<file path="src/rtl/alu_serial_ctrl.sv">
// alu_serial_ctrl: bit-serial ALU sequencer. Drives an external 1-bit ALU
// slice LSB-first for WIDTH cycles and assembles the result and status flags.
module alu_serial_ctrl #(
    parameter int WIDTH = 24
) (
    input  logic             Clock,
    input  logic             Reset,
    input  logic             start,
    input  logic [2:0]       op,
    input  logic [WIDTH-1:0] a_in,
    input  logic [WIDTH-1:0] b_in,
    output logic             slice_a,
    output logic             slice_b,
    output logic             slice_cin,
    output logic             slice_binvert,
    output logic [1:0]       slice_op,
    input  logic             slice_result,
    input  logic             slice_cout,
    output logic             busy,
    output logic             done,
    output logic [WIDTH-1:0] result,
    output logic             carry_out,
    output logic             overflow,
    output logic             zero,
    output logic             err
);

    localparam int CW = (WIDTH > 1) ? $clog2(WIDTH) : 1;

    localparam logic [2:0] OP_AND = 3'b000;
    localparam logic [2:0] OP_OR  = 3'b001;
    localparam logic [2:0] OP_ADD = 3'b010;
    localparam logic [2:0] OP_SUB = 3'b011;
    localparam logic [2:0] OP_XOR = 3'b100;

    localparam logic [1:0] SOP_AND = 2'b00;
    localparam logic [1:0] SOP_OR  = 2'b01;
    localparam logic [1:0] SOP_ADD = 2'b10;
    localparam logic [1:0] SOP_XOR = 2'b11;

    typedef enum logic [1:0] {IDLE, RUN, DONE} state_t;

    // Operation decoded once at accept so later op changes cannot leak in.
    typedef struct packed {
        logic [1:0] sop;    // slice operation select
        logic       sub;    // invert b and seed carry with 1
        logic       arith;  // ADD or SUB: carry/overflow are meaningful
    } opdec_t;

    state_t           state_q, state_d;
    opdec_t           dec_q, dec_in;
    logic [WIDTH-1:0] a_sh, b_sh, r_sh, r_next;
    logic [CW-1:0]    cnt;
    logic             carry;
    logic             op_valid;
    logic             last;

    assign op_valid = (op <= OP_XOR);
    assign last     = (cnt == CW'(WIDTH - 1));
    assign r_next   = {slice_result, r_sh[WIDTH-1:1]};

    assign busy   = (state_q == RUN);
    assign done   = (state_q == DONE);
    assign result = r_sh;

    // Decode the incoming op into slice controls; invalid ops decode to all-zero.
    always_comb begin
        dec_in = '0;
        case (op)
            OP_AND: dec_in.sop = SOP_AND;
            OP_OR:  dec_in.sop = SOP_OR;
            OP_ADD: begin dec_in.sop = SOP_ADD; dec_in.arith = 1'b1; end
            OP_SUB: begin dec_in.sop = SOP_ADD; dec_in.arith = 1'b1; dec_in.sub = 1'b1; end
            OP_XOR: dec_in.sop = SOP_XOR;
            default: dec_in = '0;
        endcase
    end

    // State register.
    always_ff @(posedge Clock or posedge Reset) begin
        if (Reset) state_q <= IDLE;
        else       state_q <= state_d;
    end

    // Next-state: invalid ops skip RUN; DONE always lasts exactly one cycle.
    always_comb begin
        state_d = state_q;
        case (state_q)
            IDLE: if (start) state_d = op_valid ? RUN : DONE;
            RUN:  if (last)  state_d = DONE;
            DONE: state_d = IDLE;
            default: state_d = IDLE;
        endcase
    end

    // Slice drive: only active in RUN so the slice sees quiet zeros otherwise.
    always_comb begin
        slice_a       = 1'b0;
        slice_b       = 1'b0;
        slice_cin     = 1'b0;
        slice_binvert = 1'b0;
        slice_op      = 2'b00;
        if (state_q == RUN) begin
            slice_a       = a_sh[0];
            slice_b       = b_sh[0];
            slice_cin     = carry;
            slice_binvert = dec_q.sub;
            slice_op      = dec_q.sop;
        end
    end

    // Datapath: latch on accept, shift one bit per RUN edge, capture flags on the last bit.
    always_ff @(posedge Clock or posedge Reset) begin
        if (Reset) begin
            a_sh      <= '0;
            b_sh      <= '0;
            r_sh      <= '0;
            cnt       <= '0;
            carry     <= 1'b0;
            dec_q     <= '0;
            carry_out <= 1'b0;
            overflow  <= 1'b0;
            zero      <= 1'b0;
            err       <= 1'b0;
        end else begin
            case (state_q)
                IDLE: begin
                    if (start) begin
                        a_sh      <= a_in;
                        b_sh      <= b_in;
                        r_sh      <= '0;
                        cnt       <= '0;
                        carry     <= (op == OP_SUB);
                        dec_q     <= dec_in;
                        carry_out <= 1'b0;
                        overflow  <= 1'b0;
                        zero      <= 1'b0;
                        err       <= ~op_valid;
                    end
                end
                RUN: begin
                    r_sh  <= r_next;
                    a_sh  <= a_sh >> 1;
                    b_sh  <= b_sh >> 1;
                    carry <= slice_cout;
                    cnt   <= cnt + CW'(1);
                    if (last) begin
                        // carry still holds the carry into the MSB on this edge
                        carry_out <= dec_q.arith & slice_cout;
                        overflow  <= dec_q.arith & (carry ^ slice_cout);
                        zero      <= (r_next == '0);
                    end
                end
                default: ;
            endcase
        end
    end

endmodule
</file>
<file path="config.mk">
export PLATFORM = ihp-sg13g2
export DESIGN_NAME = alu_serial_ctrl
export DESIGN_NICKNAME = d
export VERILOG_FILES = /design/src/rtl/alu_serial_ctrl.sv
export SDC_FILE = /design/constraint.sdc
export NUM_CORES = 1
export LEC_CHECK = 0
export BUFFER_PORTS_ARGS = -buffer_cell sg13g2_buf_1
export CORE_ASPECT_RATIO = 1.1
export CORE_MARGIN = 24
export CORE_UTILIZATION = 25
export CTS_CLUSTER_DIAMETER = 200
export DETAILED_ROUTE_END_ITERATION = 16
export HOLD_SLACK_MARGIN = 0.08
export PLACE_DENSITY = 0.39
export SLEW_MARGIN = 25
export SYNTH_ARGS = -nofsm -noshare
export SYNTH_HDL_FRONTEND = slang
export SYNTH_SLANG_ARGS = --single-unit
</file>
<file path="constraint.sdc">
create_clock -name Clock -period 4.05 [get_ports Clock]
set_input_delay 0.405 -clock Clock [delete_from_list [all_inputs] [get_ports Clock]]
set_output_delay 0.405 -clock Clock [all_outputs]
set_load 0.02 [all_outputs]
</file>
==> results of run 1 <==
==> metal layers <==
layer	global-route usage (%)	wire length [um]	share of wire, %
Metal4	0	81	0.51
Metal3	7.59	7600	48
Metal2	10.9	8140	51
Metal5	0	0	0
==> where the power goes <==
part / internal [uW] / switching [uW]
Combinational: 340 / 402
Sequential: 1610 / 121
Clock: 597 / 278
==> final cells by class <==
class,count,area share (%)
multi-input cells,240,29.7
flip-flops and latches,88,48.3
repair buffers,135,11.0
clock inverters,8,0.488
clock buffers,17,8.40
inverters,33,2.07
==> worst register-to-register path: stages, from the launching register on <==
cell and delay [ps]:
dfrbpq_1 280, nand2b_1 150, inv_4 70, buf_1 150, buf_1 200, buf_1 200, nand4_1 180, nor2_1 100
mux2_1 110
==> sequential cells by signal, indices dropped and copies added (netlist names) <==
name,flops
cnt,5
state_q,2
overflow,1
zero,1
a_sh,24
carry_out,1
result,24
carry,1
err,1
b_sh,24
dec_q,4
==> logic make-up (layout without fill, tap and decap cells) <==
| kind of cell | count (synthesis) | after routing | synth area share [%] |
|---|---|---|---|
| and+or+nand+nor | 96 | 96 | 11.3 |
| AOI/OAI and AO/OA | 95 | 95 | 12.3 |
| DFF | 88 | 88 | 57.5 |
| buffers and inverters | 57 | 193 | 7.21 |
| muxes | 47 | 47 | 11.4 |
| xor gates and xnor gates | 2 | 2 | 0.387 |
==> cells in the mapped netlist <==
cell type	instances	share of area, %
inv_1	32	2.3
and3_1	2	0.34
mux2_1	47	11
nor3_1	2	0.24
a21o_1	1	0.17
nand2_1	32	3.1
nand4_1	2	0.29
buf_2	10	1.2
inv_4	1	0.15
nor2_1	5	0.48
nor2b_2	3	0.51
xnor2_1	1	0.19
a21oi_2	1	0.19
a21oi_1	30	3.6
dfrbpq_1	88	57
a22oi_1	30	4.3
nand2b_1	5	0.60
buf_1	4	0.39
xor2_1	1	0.19
o21ai_1	33	4.0
nor2_2	1	0.15
and2_1	33	4.0
buf_8	10	3.1
nor2b_1	2	0.24
nor3_2	1	0.22
nor4_1	6	0.87
nand3_1	2	0.24
==> per-stage QoR <==
step                      utilization [%]  setup WS [ps]  cells  cell area [um^2]
after global placement               27.7           2390    496              8130
after CTS                            30.4           2420    521              8920
after floorplan                         -           1920    385              7500
after detailed placement             27.7           2350    496              8130
final                                30.4           2460    521              8920
after global routing                 30.4           2280    521              8920
==> how the worst min path moves through the flow <==
stage / from / endpoint / slack [ps]
CTS: a_sh[5] / a_sh[4] / 280
floorplan: a_sh[7] / a_sh[6] / 260
global route: b_sh[8] / b_sh[7] / 300
global placement: b_sh[15] / b_sh[14] / 270
finish: b_sh[8] / b_sh[7] / 280
detailed placement: a_sh[5] / a_sh[4] / 270
==> results.json, run 1 <==
{
  "outcome": "finished, violations left",
  "violations": "max-fanout violations",
  "io-pin-count": 92,
  "tritoncts_clock_tree": "done",
  "route.final.wire_length_um": 15800,
  "grt_first_pass_wirelength_um": 24200,
  "first_pass_iters": 4,
  "drt_first_iter_violations": 109,
  "synth.cell_area_um2": 7500,
  "crit_path_top_delay_cell": "dfrbpq_1",
  "slew_headroom_pct": 90.3,
  "detailed_place_hpwl_um": 12400,
  "netlist-cell-type-count": 27,
  "final_common_cell": "buf_1",
  "timing_hold_violations_final": 0,
  "cts-root-to-sink-buffers": 2,
  "crit_path_end_kind": "output pin",
  "vias": 3079,
  "grt_start_max_net_pins": 17,
  "maximum_frequency_from_static_timing_analysis_ghz": 0.630,
  "layout_common_cells": "buf_1 (135), dfrbpq_1 (88), mux2_1 (47), inv_1 (40)",
  "grt_antenna_before_repair": 0,
  "power_leakage_uw": 1.32,
  "worst-slew-pin-transition_ps": 244,
  "r2r_end": "zero",
  "yosysSeqAreaShare_pct": 57.5,
  "rows": 47,
  "worstPathCellList": "nand2b_1, inv_4, buf_1, and2_1, buf_1",
  "worst_r2r_path_depth": 8,
  "finalCritPeriodShare_pct": 39.2,
  "ys_ff_latch": 88,
  "post-route-drc-count": 0,
  "overall_power_uw": 3350,
  "layout-drive-gt1-share_pct": 4.61,
  "final_stage_net_count": 571,
  "setup.worst_path.start_class": "flop",
  "critical_path.top_delay_family": "buffers and inverters",
  "port_buffers": 91,
  "postCtsResizedCells": 0,
  "hold_path_class": "reg -> reg",
  "critical_path_required_ps": 3640,
  "synthesis.nets": 441,
  "crit_path_frequent_cell": "buf_1",
  "area.sequential_um2": 4310,
  "skew_ps": 6.43,
  "post-cts-setup-buffers": 0,
  "number_of_buffers_inserted_during_clock_tree_synthesis": 17,
  "grt_use_total_pct": 4.54,
  "h_tree_depth": 4,
  "final_max_slew_viol_count": 0,
  "well_tap_count": 0,
  "setup_viol_count_final": 0,
  "setup.worst_path.start": "state_q[0]",
  "dieHeight_um": 230,
  "hold_depth": 2,
  "rsz_0062_raised_after_global_routing": "no",
  "max-cap-violations": 0,
  "insertion_delay_ps": 300,
  "routability_congestion_estimate_from_global_placement": 0.517,
  "routed_wire_length_per_instance_um": 30.4,
  "fin_hold_ws_ps": 283,
  "antenna_cells_inserted": 0,
  "power.density_nw_per_um2": 376,
  "period_minus_slack_ps": 1590,
  "critPathArrivalTime_ps": 1180,
  "netlist_instances": 385,
  "start_util_pct": 25.6,
  "fanout_violations": 1,
  "vias_in_the_first_global_route": 3442,
  "syn_to_final_growth_pct": 18.9,
  "post_synth.cell_area_avg_um2": 19.5,
  "crit_type": "reg -> out",
  "worst_path_largest_cell_delay_ps": 280,
  "ys.warnings.count": 1,
  "total_area_of_multi_input_combinational_cells_um2": 2650,
  "antenna_violating_nets_post_route": 0,
  "source_of_the_worst_register_to_register_timing_path": "state_q[0]",
  "critical_path.n_buffers_inverters": 3,
  "crit_cells": 5,
  "cts.reportedPaths.clkPinSlew_ps": 30,
  "worst-r2r-setup-slack_ps": 2510,
  "dieArea_um2": 49000,
  "power.ir.vdd_worst_mv": 3.63,
  "fin_setup_tns_ps": 0,
  "number_of_sinks_handled_by_clock_tree_synthesis": 88,
  "cts_hold_buf": 0,
  "design.core.area_um2": 29300,
  "sum_of_overflow_across_all_layers_after_global_routing": 0,
  "drt-vias-per-instance": 5.91,
  "path_max_fanout": 8,
  "worstSetupEndpoint": "slice_binvert",
  "filler_cell_count": 1962,
  "ctsRootBufferMaster": "buf_8",
  "die_w_um": 213
}
No activity file was read; power rests on OpenSTA's default activity.
==> run 2: changes to the inputs <==
Clock period 4.05 ns to 1.65 ns, I/O delays scaled along.
==> results.json, run 2 (same netlist as run 1, synthesis figures left out) <==
{
  "outcome": "finished, violations left",
  "violations": "max-fanout violations",
  "crit_path_top_delay_cell": "dfrbpq_1",
  "final_common_cell": "buf_1",
  "vias": 3096,
  "worstPathCellList": "nand2b_2, inv_4, buf_1, and2_1, buf_1",
  "grt_start_max_net_pins": 17,
  "well_tap_count": 0,
  "crit_type": "reg -> out",
  "io-pin-count": 92,
  "finalCritPeriodShare_pct": 84.2,
  "detailed_place_hpwl_um": 12400,
  "h_tree_depth": 4,
  "power_leakage_uw": 1.31,
  "tritoncts_clock_tree": "done",
  "dieArea_um2": 49000,
  "hold_depth": 3,
  "grt_antenna_before_repair": 0,
  "fin_setup_tns_ps": 0,
  "final_stage_net_count": 582,
  "power.density_nw_per_um2": 910,
  "final_design_area_no_fill_um2": 9080,
  "die_w_um": 213,
  "critical_path_required_ps": 1480,
  "drt_first_iter_violations": 73,
  "cts-root-to-sink-buffers": 2,
  "rsz_0062_raised_after_global_routing": "no",
  "power.ir.vdd_worst_mv": 6.50,
  "max-cap-violations": 0,
  "grt_first_pass_wirelength_um": 24000,
  "vias_in_the_first_global_route": 3444,
  "finish.cell_count_without_fillers": 532,
  "drt-vias-per-instance": 5.82,
  "number_of_sinks_handled_by_clock_tree_synthesis": 88,
  "finish.utilization_pct": 31.0,
  "port_buffers": 91,
  "crit_path_frequent_cell": "buf_1",
  "hold_path_class": "in -> reg",
  "number_of_buffers_inserted_during_clock_tree_synthesis": 17,
  "worst-slew-pin-transition_ps": 279,
  "rows": 47,
  "syn_to_final_growth_pct": 21.0,
  "start_util_pct": 25.6,
  "maximum_frequency_from_static_timing_analysis_ghz": 0.720,
  "fin_hold_ws_ps": 94.6,
  "worst_r2r_path_depth": 4,
  "ctsRootBufferMaster": "buf_8",
  "insertion_delay_ps": 300,
  "critical_path.n_buffers_inverters": 3,
  "crit_path_end_kind": "output pin",
  "place_area_um2": 8250,
  "layout-drive-gt1-share_pct": 5.83,
  "setup.worst_path.start_class": "flop",
  "path_max_fanout": 8,
  "design.core.area_um2": 29300,
  "grt_use_total_pct": 4.51,
  "routed_wire_length_per_instance_um": 29.7,
  "fanout_violations": 1,
  "period_minus_slack_ps": 1390,
  "final_max_slew_viol_count": 0,
  "skew_ps": 2.58,
  "crit_cells": 5,
  "worst_path_largest_cell_delay_ps": 280,
  "antenna_violating_nets_post_route": 0,
  "first_pass_iters": 4,
  "route.final.wire_length_um": 15800,
  "cts.reportedPaths.clkPinSlew_ps": 30,
  "layout_common_cells": "buf_1 (139), dfrbpq_1 (88), mux2_1 (47), inv_1 (39)",
  "dieHeight_um": 230,
  "critPathArrivalTime_ps": 1220,
  "critical_path.top_delay_family": "buffers and inverters",
  "routability_congestion_estimate_from_global_placement": 0.518,
  "post-cts-setup-buffers": 0,
  "sum_of_overflow_across_all_layers_after_global_routing": 0,
  "setup_viol_count_final": 0,
  "numPlacedInstances": 505,
  "timing_hold_violations_final": 0,
  "antenna_cells_inserted": 0,
  "slew_headroom_pct": 88.9,
  "post-route-drc-count": 0
}
==> run 2: cell count changes in the layout (fill, tap and decap cells not counted) <==
cell,delta
buf_1,+4
buf_2,+2
buf_8,+3
dlygate4sd3_1,+2
inv_1,-1
inv_2,+1
nand2b_1,-1
nand2b_2,+1
==> run 2: worst paths after layout <==
check	slack, ps	from	end
worst max-delay path	260	state_q[0]	slice_binvert
worst min-delay path	90	a_in[23]	a_sh[23]
worst max register to register	450	state_q[1]	b_sh[19]
worst min register to register	280	b_sh[13]	b_sh[12]
max in group asynchronous	1020	Reset	b_sh[13]
min in group asynchronous	250	Reset	b_sh[8]
==> run 2: metrics by stage <==
stage	total power [uW]	setup WS [ps]
3_3_place_gp	6170	343
3_5_place_dp	6180	303
4_1_cts	8370	91.1
2_1_floorplan	5730	510
5_1_grt	8700	96.3
6_report	8260	261
==> run 2: cell type report <==
type | instances | area, um^2
multi-input cells | 240 | 2660
clock inverters | 8 | 43.5
flip-flops and latches | 88 | 4310
inverters | 33 | 187
repair buffers | 146 | 1130
clock buffers | 17 | 749
fillers | 1980 | 20300
==> run 2: report_power, final <==
group          internal (uW)  switching, uW
logic                    876            984
clock network           1460            679
registers               3960            297
total                   6300           1960
==> run 2: what timing repair did <==
| item | in CTS | in global routing |
|---|---|---|
| gates resized for setup | 0 | 1 |
| setup endpoints to repair | 0 | 1 |
| hold buffers | 2 | 0 |
| hold endpoints to repair | 2 | 0 |
==> run 2: worst reg2reg max path: stages (launching register included) <==
cell,delay [ps]
dfrbpq_1,250
nand2b_2,170
buf_1,210
buf_1,250
mux2_1,210
==> run 2: layer usage <==
metal / wire length (um) / GRT usage, %
Metal2: 8040 / 10.5
Metal3: 7660 / 7.80
Metal4: 87 / 0
Metal5: 0 / 0
==> run 3: changes to the inputs <==
Clock period 1.65 ns to 1.3 ns, I/O delays scaled along.
==> results.json, run 3 (same netlist as run 1, synthesis figures left out) <==
{
  "finish.utilization_pct": 32.8,
  "max-cap-violations": 0,
  "dieHeight_um": 230,
  "fanout_violations": 1,
  "vias": 3268,
  "grt_use_total_pct": 4.66,
  "finalCritPeriodShare_pct": 89.1,
  "vias_in_the_first_global_route": 3733,
  "design.core.area_um2": 29300,
  "insertion_delay_ps": 300,
  "crit_path_end_kind": "output pin",
  "routability_congestion_estimate_from_global_placement": 0.516,
  "fin_setup_tns_ps": 0,
  "drt_first_iter_violations": 96,
  "outcome": "finished, violations left",
  "route.final.wire_length_um": 16100,
  "rows": 47,
  "antenna_violating_nets_post_route": 0,
  "detailed_place_hpwl_um": 12500,
  "maximum_frequency_from_static_timing_analysis_ghz": 0.863,
  "layout-drive-gt1-share_pct": 7.19,
  "crit_type": "reg -> out",
  "hold_path_class": "in -> reg",
  "layout_common_cells": "buf_1 (142), dfrbpq_1 (87), mux2_1 (47), inv_1 (39)",
  "tritoncts_clock_tree": "done",
  "overall_power_uw": 10700,
  "final_stage_net_count": 620,
  "dieArea_um2": 49000,
  "antenna_cells_inserted": 0,
  "port_buffers": 91,
  "number_of_buffers_inserted_during_clock_tree_synthesis": 17,
  "routed_wire_length_per_instance_um": 28.3,
  "critPathArrivalTime_ps": 1030,
  "grt_first_pass_wirelength_um": 25000,
  "setup.worst_path.start_class": "flop",
  "worst-slew-pin-transition_ps": 238,
  "ctsRootBufferMaster": "buf_8",
  "violations": "max-fanout violations",
  "power_leakage_uw": 1.29,
  "first_pass_iters": 4,
  "skew_ps": 5.34,
  "grt_start_max_net_pins": 17,
  "rsz_0062_raised_after_global_routing": "no",
  "drt-vias-per-instance": 5.73,
  "timing_hold_violations_final": 0,
  "final_max_slew_viol_count": 0,
  "period_minus_slack_ps": 1160,
  "final_common_cell": "buf_1",
  "start_util_pct": 25.6,
  "die_w_um": 213,
  "slew_headroom_pct": 90.5,
  "syn_to_final_growth_pct": 28.1,
  "power.density_nw_per_um2": 1110,
  "post-route-drc-count": 0,
  "worst_slack_ps": 142,
  "io-pin-count": 92,
  "grt_antenna_before_repair": 0,
  "critical_path_required_ps": 1170,
  "power.ir.vdd_worst_mv": 9.93,
  "number_of_sinks_handled_by_clock_tree_synthesis": 88,
  "setup_viol_count_final": 0,
  "detailedPlace.worstSlack_ps": 94.9,
  "well_tap_count": 0,
  "cts-root-to-sink-buffers": 2,
  "sum_of_overflow_across_all_layers_after_global_routing": 0,
  "h_tree_depth": 4,
  "path_max_fanout": 8,
  "cts.reportedPaths.clkPinSlew_ps": 30
}
[run 3: changes by cell type in the layout (fill, tap and decap cells not counted), sizes merged]
cell,previous run,this run
dlygate4sd3,2,28
buf,161,173
[run 3: metrics by stage]
step / cell area [um^2] / hold slack [ps] / std cells
final: 9610 / 104 / 570
after detailed placement: 8300 / 275 / 512
after global routing: 9610 / 95.9 / 570
after floorplan: 7510 / 255 / 385
after global placement: 8300 / 268 / 512
after CTS: 9570 / 84.3 / 566
[run 3: cell type report]
cell class | count | area, um^2
fill | 1913 | 19700
clock buffer | 17 | 749
inverter | 33 | 187
sequential | 88 | 4310
timing repair buffer | 184 | 1660
clock inverter | 8 | 43.5
multi-input combinational | 240 | 2660
[run 3: per-layer routing]
metal / GRT usage, % / up-vias / wire length [um]
Metal1: - / 1769 / -
Metal2: 11.0 / 1489 / 8400
Metal3: 7.95 / 10 / 7690
Metal4: 0 / 0 / 22
Metal5: 0 / - / 0
[run 3: power breakdown]
group / switching, uW / internal (uW) / total [uW]
Combinational: 1300 / 1250 / 2550
Sequential: 367 / 5030 / 5390
Clock: 847 / 1860 / 2710
Total: 2520 / 8140 / 10700
[run 3: worst max-delay path, cell delays in order, from the launching register on]
cell      delay [ps]
dfrbpq_2         220
nand2b_2         140
inv_4             60
buf_4            110
and2_1            90
buf_1            120
[run 3: repair_timing]
item | in CTS | in global routing
setup buffers | 1 | 4
resized for setup | 2 | 7
endpoints found under the hold margin | 29 | 0
endpoints found under the setup margin | 6 | 13
hold buffers | 28 | 0
[run 3: final timing paths]
path / endpoint / startpoint / slack, ps / cells past startpoint
setup / recovery: slice_cin / state_q[1] / 140 / 5
hold / removal: b_sh[9] / b_in[9] / 100 / 4
setup reg to reg: zero / state_q[1] / 180 / 7
hold reg to reg: b_sh[5] / b_sh[6] / 280 / 2
max in group asynchronous: result[5] / Reset / 460 / 5
min in group asynchronous: a_sh[13] / Reset / 460 / 3
